[config.mk]
export PLATFORM = asap7
export DESIGN_NAME = frame_word_assembler
export DESIGN_NICKNAME = d
export VERILOG_FILES = /design/src/rtl/frame_asm_pkg.sv /design/src/rtl/frame_gap_timer.sv /design/src/rtl/frame_word_assembler.sv
export SDC_FILE = /design/constraint.sdc
export NUM_CORES = 1
export LEC_CHECK = 0
export BUFFER_PORTS_ARGS = -buffer_cell BUFx4_ASAP7_75t_R
export CAP_MARGIN = 20
export CELL_PAD_IN_SITES_DETAIL_PLACEMENT = 1
export CELL_PAD_IN_SITES_GLOBAL_PLACEMENT = 1
export CORE_AREA = 0.5 0.5 11.9 12.1
export CORNER = WC
export DETAILED_ROUTE_END_ITERATION = 8
export DIE_AREA = 0 0 12.4 12.6
export PLACE_DENSITY_LB_ADDON = 0.1
export SYNTH_ARGS = -nofsm -noshare
export SYNTH_HDL_FRONTEND = slang
export SYNTH_SLANG_ARGS = --single-unit
[constraint.sdc]
# times in ps, capacitances in fF
create_clock -name div_8_clk -period 830 [get_ports div_8_clk]
set_input_delay 41.5 -clock div_8_clk [delete_from_list [all_inputs] [get_ports div_8_clk]]
set_output_delay 41.5 -clock div_8_clk [all_outputs]
set_load 1 [all_outputs]
[src/rtl/frame_asm_pkg.sv]
// Shared types and constants for the frame word assembler.
//   state_e          : assembler FSM states (IDLE, COLLECT)
//   SYNC_NIBBLE_DEF  : default sync nibble expected in the first byte's high nibble
//   TAIL_PATTERN_DEF : default tail pattern expected in the word's low 16 bits
//   STAT_W           : width of the good/bad frame statistics counters
//   sat_inc()        : saturating increment for the statistics counters
package frame_asm_pkg;

    typedef enum logic [0:0] {
        IDLE    = 1'b0,
        COLLECT = 1'b1
    } state_e;

    localparam logic [3:0]  SYNC_NIBBLE_DEF  = 4'hA;
    localparam logic [15:0] TAIL_PATTERN_DEF = 16'hBEAF;
    localparam int          STAT_W           = 16;

    // Statistics stick at all-ones instead of wrapping back to zero.
    function automatic logic [STAT_W-1:0] sat_inc(input logic [STAT_W-1:0] v);
        return (v == {STAT_W{1'b1}}) ? v : v + 1'b1;
    endfunction

endpackage

[src/rtl/frame_gap_timer.sv]
// Inter-byte gap timer for the frame word assembler. Only built when
// FRAME_GAP_TIMEOUT_EN is defined.
//   div_8_clk  : clock, rising edge
//   rst_n      : asynchronous active-low reset
//   collecting : assembler is in the middle of a frame
//   byte_valid : a byte is being accepted this cycle
//   timeout    : this cycle is the TIMEOUT_CYCLES-th consecutive idle cycle of a frame
// Implemented as a down-counter reloaded on every byte (and outside a frame);
// the terminal count of 1 marks the last idle cycle allowed.
module frame_gap_timer #(
    parameter int TIMEOUT_CYCLES = 8
) (
    input  logic div_8_clk,
    input  logic rst_n,
    input  logic collecting,
    input  logic byte_valid,
    output logic timeout
);

    localparam int GW = $clog2(TIMEOUT_CYCLES + 1);
    localparam logic [GW-1:0] RELOAD = GW'(TIMEOUT_CYCLES);

    logic [GW-1:0] gap_q, gap_d;

    always_comb begin
        gap_d   = gap_q;
        timeout = 1'b0;
        if (!collecting || byte_valid) begin
            gap_d = RELOAD;
        end else if (gap_q == GW'(1)) begin
            timeout = 1'b1;
            gap_d   = RELOAD;
        end else begin
            gap_d = gap_q - 1'b1;
        end
    end

    always_ff @(posedge div_8_clk or negedge rst_n) begin
        if (!rst_n) gap_q <= RELOAD;
        else        gap_q <= gap_d;
    end

endmodule

[src/rtl/frame_word_assembler.sv]
// Frame word assembler: hunts a sync nibble in a byte stream, collects
// BYTES_PER_WORD bytes MSB first, optionally checks the low 16 bits against a
// tail pattern, and reports the result with one-cycle strobes and statistics.
//   div_8_clk      : clock, rising edge
//   rst_n          : asynchronous active-low reset
//   data_in        : input byte, sampled only when data_in_valid is high
//   data_in_valid  : byte qualifier
//   data_out       : last good word
//   data_out_valid : one-cycle pulse, data_out was updated
//   frame_err      : one-cycle pulse, a frame was rejected
//   good_cnt       : good frames, saturating
//   err_cnt        : rejected frames, saturating
// Optional macro FRAME_GAP_TIMEOUT_EN: abandon a frame after TIMEOUT_CYCLES
// consecutive idle cycles (counted as a rejected frame).
//
// state   | meaning
// IDLE    | hunting for a byte whose high nibble is the sync nibble
// COLLECT | frame started, shifting in the remaining bytes
module frame_word_assembler
    import frame_asm_pkg::*;
#(
    parameter int          BYTES_PER_WORD = 4,
    parameter logic [3:0]  SYNC_NIBBLE    = SYNC_NIBBLE_DEF,
    parameter logic [15:0] TAIL_PATTERN   = TAIL_PATTERN_DEF,
    parameter int          TAIL_CHECK     = 1,
    parameter int          TIMEOUT_CYCLES = 8
) (
    input  logic                        div_8_clk,
    input  logic                        rst_n,
    input  logic [7:0]                  data_in,
    input  logic                        data_in_valid,
    output logic [8*BYTES_PER_WORD-1:0] data_out,
    output logic                        data_out_valid,
    output logic                        frame_err,
    output logic [STAT_W-1:0]           good_cnt,
    output logic [STAT_W-1:0]           err_cnt
);

    localparam int WORD_W  = 8 * BYTES_PER_WORD;
    localparam int SHIFT_W = WORD_W - 8;
    localparam logic [3:0] LAST_IDX = 4'(BYTES_PER_WORD - 1);

    // Fewer than 3 bytes would let the sync header and the tail overlap.
    if (BYTES_PER_WORD < 3 || BYTES_PER_WORD > 8) begin : g_bad_bpw
        $fatal(1, "frame_word_assembler: BYTES_PER_WORD must be 3..8");
    end
    if (TIMEOUT_CYCLES < 1) begin : g_bad_timeout
        $fatal(1, "frame_word_assembler: TIMEOUT_CYCLES must be >= 1");
    end

    state_e              state_q, state_d;
    logic [3:0]          byte_cnt_q, byte_cnt_d;
    logic [SHIFT_W-1:0]  shift_q, shift_d;
    logic [WORD_W-1:0]   data_out_q, data_out_d;
    logic                data_out_valid_q, data_out_valid_d;
    logic                frame_err_q, frame_err_d;
    logic [STAT_W-1:0]   good_cnt_q, good_cnt_d;
    logic [STAT_W-1:0]   err_cnt_q, err_cnt_d;
    logic [WORD_W-1:0]   word;
    logic                tail_ok;
    logic                gap_timeout;

`ifdef FRAME_GAP_TIMEOUT_EN
    frame_gap_timer #(
        .TIMEOUT_CYCLES (TIMEOUT_CYCLES)
    ) u_gap_timer (
        .div_8_clk  (div_8_clk),
        .rst_n      (rst_n),
        .collecting (state_q == COLLECT),
        .byte_valid (data_in_valid),
        .timeout    (gap_timeout)
    );
`else
    assign gap_timeout = 1'b0;
`endif

    assign word    = {shift_q, data_in};
    assign tail_ok = (TAIL_CHECK == 0) || (word[15:0] == TAIL_PATTERN);

    always_comb begin
        state_d          = state_q;
        byte_cnt_d       = byte_cnt_q;
        shift_d          = shift_q;
        data_out_d       = data_out_q;
        data_out_valid_d = 1'b0;
        frame_err_d      = 1'b0;
        good_cnt_d       = good_cnt_q;
        err_cnt_d        = err_cnt_q;
        case (state_q)
            IDLE: begin
                if (data_in_valid && data_in[7:4] == SYNC_NIBBLE) begin
                    shift_d    = SHIFT_W'(data_in);
                    byte_cnt_d = 4'd1;
                    state_d    = COLLECT;
                end
            end
            COLLECT: begin
                // Sync nibbles inside a frame are plain data; no resync.
                if (data_in_valid) begin
                    if (byte_cnt_q == LAST_IDX) begin
                        state_d    = IDLE;
                        byte_cnt_d = 4'd0;
                        if (tail_ok) begin
                            data_out_d       = word;
                            data_out_valid_d = 1'b1;
                            good_cnt_d       = sat_inc(good_cnt_q);
                        end else begin
                            frame_err_d = 1'b1;
                            err_cnt_d   = sat_inc(err_cnt_q);
                        end
                    end else begin
                        shift_d    = {shift_q[SHIFT_W-9:0], data_in};
                        byte_cnt_d = byte_cnt_q + 4'd1;
                    end
                end else if (gap_timeout) begin
                    state_d     = IDLE;
                    byte_cnt_d  = 4'd0;
                    frame_err_d = 1'b1;
                    err_cnt_d   = sat_inc(err_cnt_q);
                end
            end
            default: state_d = IDLE;
        endcase
    end

    always_ff @(posedge div_8_clk or negedge rst_n) begin
        if (!rst_n) begin
            state_q          <= IDLE;
            byte_cnt_q       <= 4'd0;
            shift_q          <= '0;
            data_out_q       <= '0;
            data_out_valid_q <= 1'b0;
            frame_err_q      <= 1'b0;
            good_cnt_q       <= '0;
            err_cnt_q        <= '0;
        end else begin
            state_q          <= state_d;
            byte_cnt_q       <= byte_cnt_d;
            shift_q          <= shift_d;
            data_out_q       <= data_out_d;
            data_out_valid_q <= data_out_valid_d;
            frame_err_q      <= frame_err_d;
            good_cnt_q       <= good_cnt_d;
            err_cnt_q        <= err_cnt_d;
        end
    end

    assign data_out       = data_out_q;
    assign data_out_valid = data_out_valid_q;
    assign frame_err      = frame_err_q;
    assign good_cnt       = good_cnt_q;
    assign err_cnt        = err_cnt_q;

endmodule

# Word level (Yosys, flattened, before mapping)
# Cells that the tools add are included.
# op_classes
addsub	3
n_mul	0
div_mod_pow	0
order_cmp	0
eq_ne	8
shift	0
muxes	24
n_bitwise	4
reduce_logical	6
# ops
op	count
two-way mux 24 bit	3
two-way mux 16 bit	4
== test 16 bit (second input constant)	3
one-hot mux 24 bit (2 select lines)	1
adder 16 x 1 -> 16 bit (second input constant)	2
two-way mux 4 bit	3
two-way mux 1 bit	11
AND reduction 5 bit	2
one-hot mux 4 bit (2 select lines)	1
inequality test 2 bit (second input constant)	3
adder 4 x 1 -> 4 bit (second input constant)	1
== test 4 x 2 -> 1 bit (second input constant)	1
== test 4 bit (second input constant)	1
NOT 1 bit	4
AND reduction 4 bit	1
AND reduction 3 bit	1
one-hot mux 1 bit (2 select lines)	1
AND reduction 2 bit	1
logical AND 1 bit	1
# word_totals
ff_bits	95
latchBits	0
ramBits	0
rom_bits	0
input_bits	11
memories	0

# Depth between registers and ports, before layout
# Gate-level depths: netlist of the first run.
# depth
ltp_word	5
depth_mapped	8

# Worst setup path after synthesis of the first run
# Ideal clock, no wire load.
# synth_path
kind	register to register
start	reg byte_cnt_q[0]
end	reg data_out_q[10], in the netlist data_out[10]
setup_time_ps	37.9
t_arrival_ps	457.1
t_required_ps	792.1
path_slack_ps	335.0
path_stages_with_launch	9
n_path_buf	4
path_cell_list	DFFASRHQNx1 BUFx6f OR2x2 OR5x1 OR4x2 BUFx6f BUFx6f BUFx6f NAND2x1
# synth_via
elab_chain_cells	2
# synth_lines
element	line_no	source
start, declared	frame_word_assembler.sv:52	logic [3:0] byte_cnt_q, byte_cnt_d;
start signal, assigned	frame_word_assembler.sv:138	byte_cnt_q <= byte_cnt_d;
== test 4 x 2 -> 1 bit	frame_word_assembler.sv:100	if (byte_cnt_q == LAST_IDX) begin
AND reduction 4 bit (no line)	--	
end signal, assigned	frame_word_assembler.sv:140	data_out_q <= data_out_d;
end, declared	frame_word_assembler.sv:54	logic [WORD_W-1:0] data_out_q, data_out_d;
# No other way between the ends.
# A chain may end at the register's enable or synchronous reset.

# Final worst setup path of the first run
# layout_path
start	reg byte_cnt_q[0]
end	reg good_cnt_q[13], in the netlist good_cnt[13]
# layout_via
elab_chain_cells	2
# layout_lines
element	line_no	source
== test 4 x 2 -> 1 bit	frame_word_assembler.sv:100	
AND reduction 5 bit (no line)	--	
end signal, assigned	frame_word_assembler.sv:143	good_cnt_q <= good_cnt_d;
end, declared	frame_word_assembler.sv:57	logic [STAT_W-1:0] good_cnt_q, good_cnt_d;
# No other way between the ends.

==> results of run 1 <==
-- metrics by stage --
step | util | area (um^2)
6_report | 0.613 | 78.8
5_1_grt | 0.613 | 78.8
4_1_cts | 0.612 | 78.7
3_5_place_dp | 0.594 | 76.4
3_3_place_gp | 0.594 | 76.4
2_1_floorplan | - | 67.2
-- sequential cells by signal, indices dropped and copies added (netlist names) --
name / cells
frame_err: 1
shift_q: 24
byte_cnt_q: 4
data_out_valid: 1
data_out: 32
good_cnt: 16
state_q: 1
err_cnt: 16
-- cell usage in the layout (no fill, tap or decap), types with 2 or more instances in the layout --
cell / n
AND2x2: 9
AND3x1: 4
AND4x1: 5
AO21x1: 16
BUFx2: 13
BUFx4: 85
DFFASRHQNx1: 95
INVx1: 81
INVx3: 2
INVx4: 2
NAND2x1: 33
NOR2x1: 16
NOR3x1: 2
OA21x2: 22
OAI21x1: 3
OAI22x1: 16
OR2x2: 5
OR3x1: 19
OR4x1: 15
OR5x1: 10
TIEHIx1: 95
XNOR2x1: 7
XNOR2x2: 16
-- cell usage after synthesis, drive strengths merged (4+ instances only) --
| cell | n | area share |
|---|---|---|
| OR3 | 19 | 0.026 |
| AND3 | 4 | 0.0055 |
| DFFASRHQN | 95 | 0.57 |
| NOR2 | 16 | 0.022 |
| OA21 | 22 | 0.036 |
| BUF | 13 | 0.020 |
| INV | 82 | 0.057 |
| AND2 | 9 | 0.012 |
| AO21 | 16 | 0.022 |
| OAI22 | 16 | 0.037 |
| OR4 | 16 | 0.026 |
| OR2 | 5 | 0.0069 |
| OR5 | 10 | 0.018 |
| XNOR2 | 23 | 0.060 |
| AND4 | 5 | 0.0081 |
| NAND2 | 33 | 0.046 |
-- cell families after synthesis --
kind of cell,share of synthesized area
DFF,0.571
xor gates and xnor gates,0.0601
buffers and inverters,0.0772
and+or+nand+nor,0.180
other,0.000693
AOI/OAI and AO/OA,0.111
-- routing by layer --
metal  up-vias  GRT usage
M7           -          0
M6           0          0
M5           0     0.0357
M4          52     0.0265
M3         199      0.188
M2        2312      0.203
M1        1527          -
-- power by group through the flow --
stage	clock network, mW	registers, mW	logic, mW
after detailed placement	0	0.135	0.0692
after global routing	0.0625	0.134	0.0741
final	0.0581	0.132	0.0699
after CTS	0.0595	0.132	0.0700
after floorplan	0	0.130	0.0556
after global placement	0	0.134	0.0678
-- final cells by class --
cell class | count | area, um^2 | area share
well taps | 84 | 2.45 | 0.0311
clock inverters | 6 | 0.539 | 0.00685
inverters | 82 | 3.60 | 0.0457
multi-input cells | 204 | 22.2 | 0.281
repair buffers | 90 | 8.79 | 0.112
tie cells | 95 | 4.16 | 0.0527
clock buffers | 10 | 1.09 | 0.0139
flip-flops and latches | 95 | 36.0 | 0.457
-- path summary, 6_finish.rpt --
| kind | start | endpoint | slack, ps | cells past startpoint |
|---|---|---|---|---|
| setup / recovery | byte_cnt_q[0] | good_cnt[13] | 185 | 6 |
| min in group asynchronous | rst_n | data_out[8] | 24 | 3 |
| max in group asynchronous | rst_n | data_out[2] | 617 | 4 |
| setup reg to reg | byte_cnt_q[0] | good_cnt[13] | 185 | 6 |
| hold / removal | data_in[3] | shift_q[3] | 9 | 3 |
| hold reg to reg | data_out[7] | data_out[7] | 80 | 1 |
-- worst max-delay path, cell delays in order, from the launching register on --
cell         delay [ps]
DFFASRHQNx1         134
OR2x2                55
OR5x1                87
OR4x2               120
BUFx2                89
OR5x1                81
XNOR2x2              46
-- timing repair --
action                                 CTS  global route
endpoints found under the hold margin   67             1
hold buffers                            10             1
setup buffers                            0             0
==> impl_metrics.tcl, run 1 <==
set metrics [dict create \
    cp-end-kind "register" \
    required_ps 898 \
    synth-seq-cells 95 \
    clock-sinks 95 \
    status "finished, final reports clean" \
    grt_overflow 0 \
    yosys_warnings 1 \
    insertion_delay_ps 96 \
    hold_ws_ps 8.99 \
    netlist_instances 395 \
    vias_per_cell 6.14 \
    ys.flop_type "DFFASRHQNx1" \
    rsz0062_at_grt "false" \
    num_vias 4090 \
    drive_gt1_frac 0.280 \
    m4WireLength_um 83 \
    wl_m3_um 583 \
    gp_congestion 0.528 \
    grt_pass1_wl_um 1860 \
    final_nets 588 \
    wl_per_cell_um 1.68 \
    n_antenna_cell 0 \
    power_frac_comb 0.269 \
    cellPowerDensity_nw_per_um2 3300 \
    vdd_drop_max_uv 1600 \
    fin_ws_ps 185 \
    synth_area_um2 63.1 \
    worstMarginPinSlew_ps 238 \
    tns_ps 0 \
    initial_utilization 0.490 \
    numCtsBuffers 9 \
    fin_crit_ps 645 \
    nFillCells 941 \
    start_kind "register" \
    synthArstFlopShare 1.00 \
    first_global_vias 4127 \
    grt_use_total 0.0919 \
    maxCapViolCount 0 \
    firstDrtPassIters 3 \
    drtIter0Drc 127 \
    cts-resized-gates 0 \
    ant_nets 0 \
    pwr-share-clk 0.223 \
    worst_ep_arrival_time_ps 714 \
    yosysUniqueCellTypes 29 \
    placed_cells 639 \
    cts_tree "built" \
    wl_um 1120 \
    clock.fmax_ghz 1.55 \
    area_growth_pct 24.9 \
    seqPwrFrac 0.508 \
    p_sw_uw 93.6 \
    dieArea_um2 156 \
    highest-signal-layer "M5" \
    h-tree-depth 3 \
    fin_cells 666 \
    path_clk_slew_ps 44 \
    drcViolationCount 0 \
    fin_crit_sh 0.777 \
    root_buffer "BUFx4" \
    die_h_um 12.6 \
    portBuffers 76 \
    pre_cts_ws_ps 192 \
    switching_share 0.360 \
    post-dp-hpwl_um 824 \
    die_x_um 12.4 \
    seq_area_frac_synth 0.571 \
    relSlewSlack 0.256 \
    leakagePower_nw 838 \
    totalPowerFinal_uw 260 \
    finalHoldViolCount 0 \
    m2_length_um 412 \
    grt_max_degree 60 \
    avgSynthCellArea_um2 0.160 \
    setup_viol 0 \
    hold_class "in -> reg" \
    p_int_uw 166 \
    clock_skew_ps 7.88 \
    critPathKind "reg -> reg" \
    core_um2 129 \
    cts_buffer_depth 2 \
    cp_max_fo 20 \
    rows 42 \
    ioPinCount 77 \
    slew_violations 0 \
]
Note: power is estimated with default switching activity, not from simulation.
==> run 2, diff against run 1 <==
--- a/config.mk
+++ b/config.mk
@@ -9,10 +9,10 @@
 export CAP_MARGIN = 20
 export CELL_PAD_IN_SITES_DETAIL_PLACEMENT = 1
 export CELL_PAD_IN_SITES_GLOBAL_PLACEMENT = 1
-export CORE_AREA = 0.5 0.5 11.9 12.1
+export CORE_AREA = 0.5 0.5 12.2 12.4
 export CORNER = WC
 export DETAILED_ROUTE_END_ITERATION = 8
-export DIE_AREA = 0 0 12.4 12.6
+export DIE_AREA = 0 0 12.7 12.9
 export PLACE_DENSITY_LB_ADDON = 0.1
 export SYNTH_ARGS = -nofsm -noshare
 export SYNTH_HDL_FRONTEND = slang
==> constraint.sdc (replaced) <==
# times in ps, capacitances in fF
create_clock -name div_8_clk -period 669 [get_ports div_8_clk]
set_input_delay 33.45 -clock div_8_clk [delete_from_list [all_inputs] [get_ports div_8_clk]]
set_output_delay 33.45 -clock div_8_clk [all_outputs]
set_load 1 [all_outputs]
==> run 2 against run 1 <==
Final area increased by 1.1%. Power rose by 23%. Sequential power up 24%.
==> impl_metrics.tcl, run 2 (same netlist as run 1, synthesis figures left out) <==
set metrics [dict create \
    wl_per_cell_um 1.67 \
    cp_max_fo 16 \
    drcViolationCount 0 \
    cts-resized-gates 0 \
    vdd_drop_max_uv 1690 \
    numCtsBuffers 9 \
    leakagePower_nw 853 \
    layout_common_cells "95 x DFFASRHQNx1, 95 x TIEHIx1, 85 x BUFx4" \
    num_vias 4151 \
    insertion_delay_ps 95 \
    finalHoldViolCount 0 \
    grt_pass1_wl_um 1880 \
    core_um2 135 \
    slowest_stage "DFFASRHQNx1" \
    drive_gt1_frac 0.295 \
    initial_utilization 0.468 \
    setup_viol 0 \
    hold_ws_ps 3.84 \
    cp_common_cell "OR5x1" \
    dieArea_um2 164 \
    h-tree-depth 3 \
    grt_overflow 0 \
    crit_path_max_incr_delay_ps 134 \
    gp_congestion 0.520 \
    cts_buffer_depth 2 \
    largest_reg_flops 32 \
    relSlewSlack 0.245 \
    cellPowerDensity_nw_per_um2 4000 \
    maxCapViolCount 0 \
    required_ps 761 \
    portBuffers 76 \
    vias_per_cell 6.10 \
    drtIter0Drc 108 \
    die_x_um 12.7 \
    first_global_vias 3982 \
    grt_max_degree 42 \
    firstDrtPassIters 3 \
    post-dp-hpwl_um 806 \
    totalPowerFinal_uw 319 \
    clock_skew_ps 6.90 \
    rows 43 \
    clock.fmax_ghz 1.73 \
    wl_um 1130 \
    final_nets 600 \
    critPathKind "reg -> reg" \
    hold_class "in -> async" \
    cts_tree "built" \
    grt_use_total 0.0885 \
    ant_nets 0 \
    status "finished, final reports clean" \
    worst_ep_arrival_time_ps 669 \
    rsz0062_at_grt "false" \
    fin_ws_ps 91.7 \
    fin_crit_ps 577 \
    pre_cts_ws_ps 95.1 \
    path_clk_slew_ps 43 \
    ioPinCount 77 \
    nFillCells 958 \
    worstMarginPinSlew_ps 241 \
    crit_chain "OR2x2 > OR5x1 > OR4x2 > BUFx2 > OR5x1 > OA21x2" \
    start_kind "register" \
    slew_violations 0 \
    rr_worst_depth 6 \
    cp-end-kind "register" \
    tns_ps 0 \
    area_growth_pct 26.3 \
    die_h_um 12.9 \
    clock-sinks 95 \
    fin_crit_sh 0.863 \
    root_buffer "BUFx4" \
    n_antenna_cell 0 \
]
run 2: what timing repair did:
action	CTS	global route
endpoints found under the setup margin	0	0
hold endpoints to repair	63	6
hold buffers	14	6
setup buffers	0	0
run 2: metal layers:
| layer | track usage | vias up | routed length (um) |
|---|---|---|---|
| M1 | - | 1550 | - |
| M2 | 0.210 | 2371 | 455 |
| M3 | 0.172 | 180 | 569 |
| M4 | 0.0247 | 50 | 73 |
| M5 | 0.0303 | 0 | 35 |
| M6 | 0 | 0 | 0 |
| M7 | 0 | - | 0 |
run 2: final timing paths:
path                          startpoint       endpoint  slack (ps)
min                                rst_n   good_cnt[15]           4
max in group asynchronous          rst_n   data_out[16]         493
max reg2reg                byte_cnt_q[0]   good_cnt[10]          92
max                        byte_cnt_q[0]   good_cnt[10]          92
min reg2reg                  data_out[2]    data_out[2]          81
min in group div_8_clk     data_in_valid  byte_cnt_q[0]          20
run 2: critical path: cells and delay by family (launching register included):
| family | cells | cell delay [ps] |
|---|---|---|
| buf+inv | 1 | 79 |
| flops | 1 | 134 |
| compound gates | 1 | 30 |
| simple gates | 4 | 327 |
run 2: power by group:
group	switching, mW	internal [mW]
Clock	0.0435	0.0241
Sequential	0.0291	0.134
Combinational	0.0419	0.0450
run 2: cell type report:
cell class                 count  area (um^2)  share of cell area
sequential                    95         36.0               0.452
multi-input combinational    204         22.2               0.278
timing repair buffer         102         9.74               0.122
tie                           95         4.16              0.0522
inverter                      82         3.60              0.0452
tap                           86         2.51              0.0315
clock buffer                  11         1.06              0.0134
clock inverter                 5        0.408             0.00513
run 2: per-stage QoR:
step,std cells,area (um^2),utilization
floorplan,489,67.2,-
global placement,644,76.7,0.569
detailed placement,644,76.7,0.569
CTS,674,79.2,0.588
global route,680,79.7,0.591
finish,680,79.7,0.591
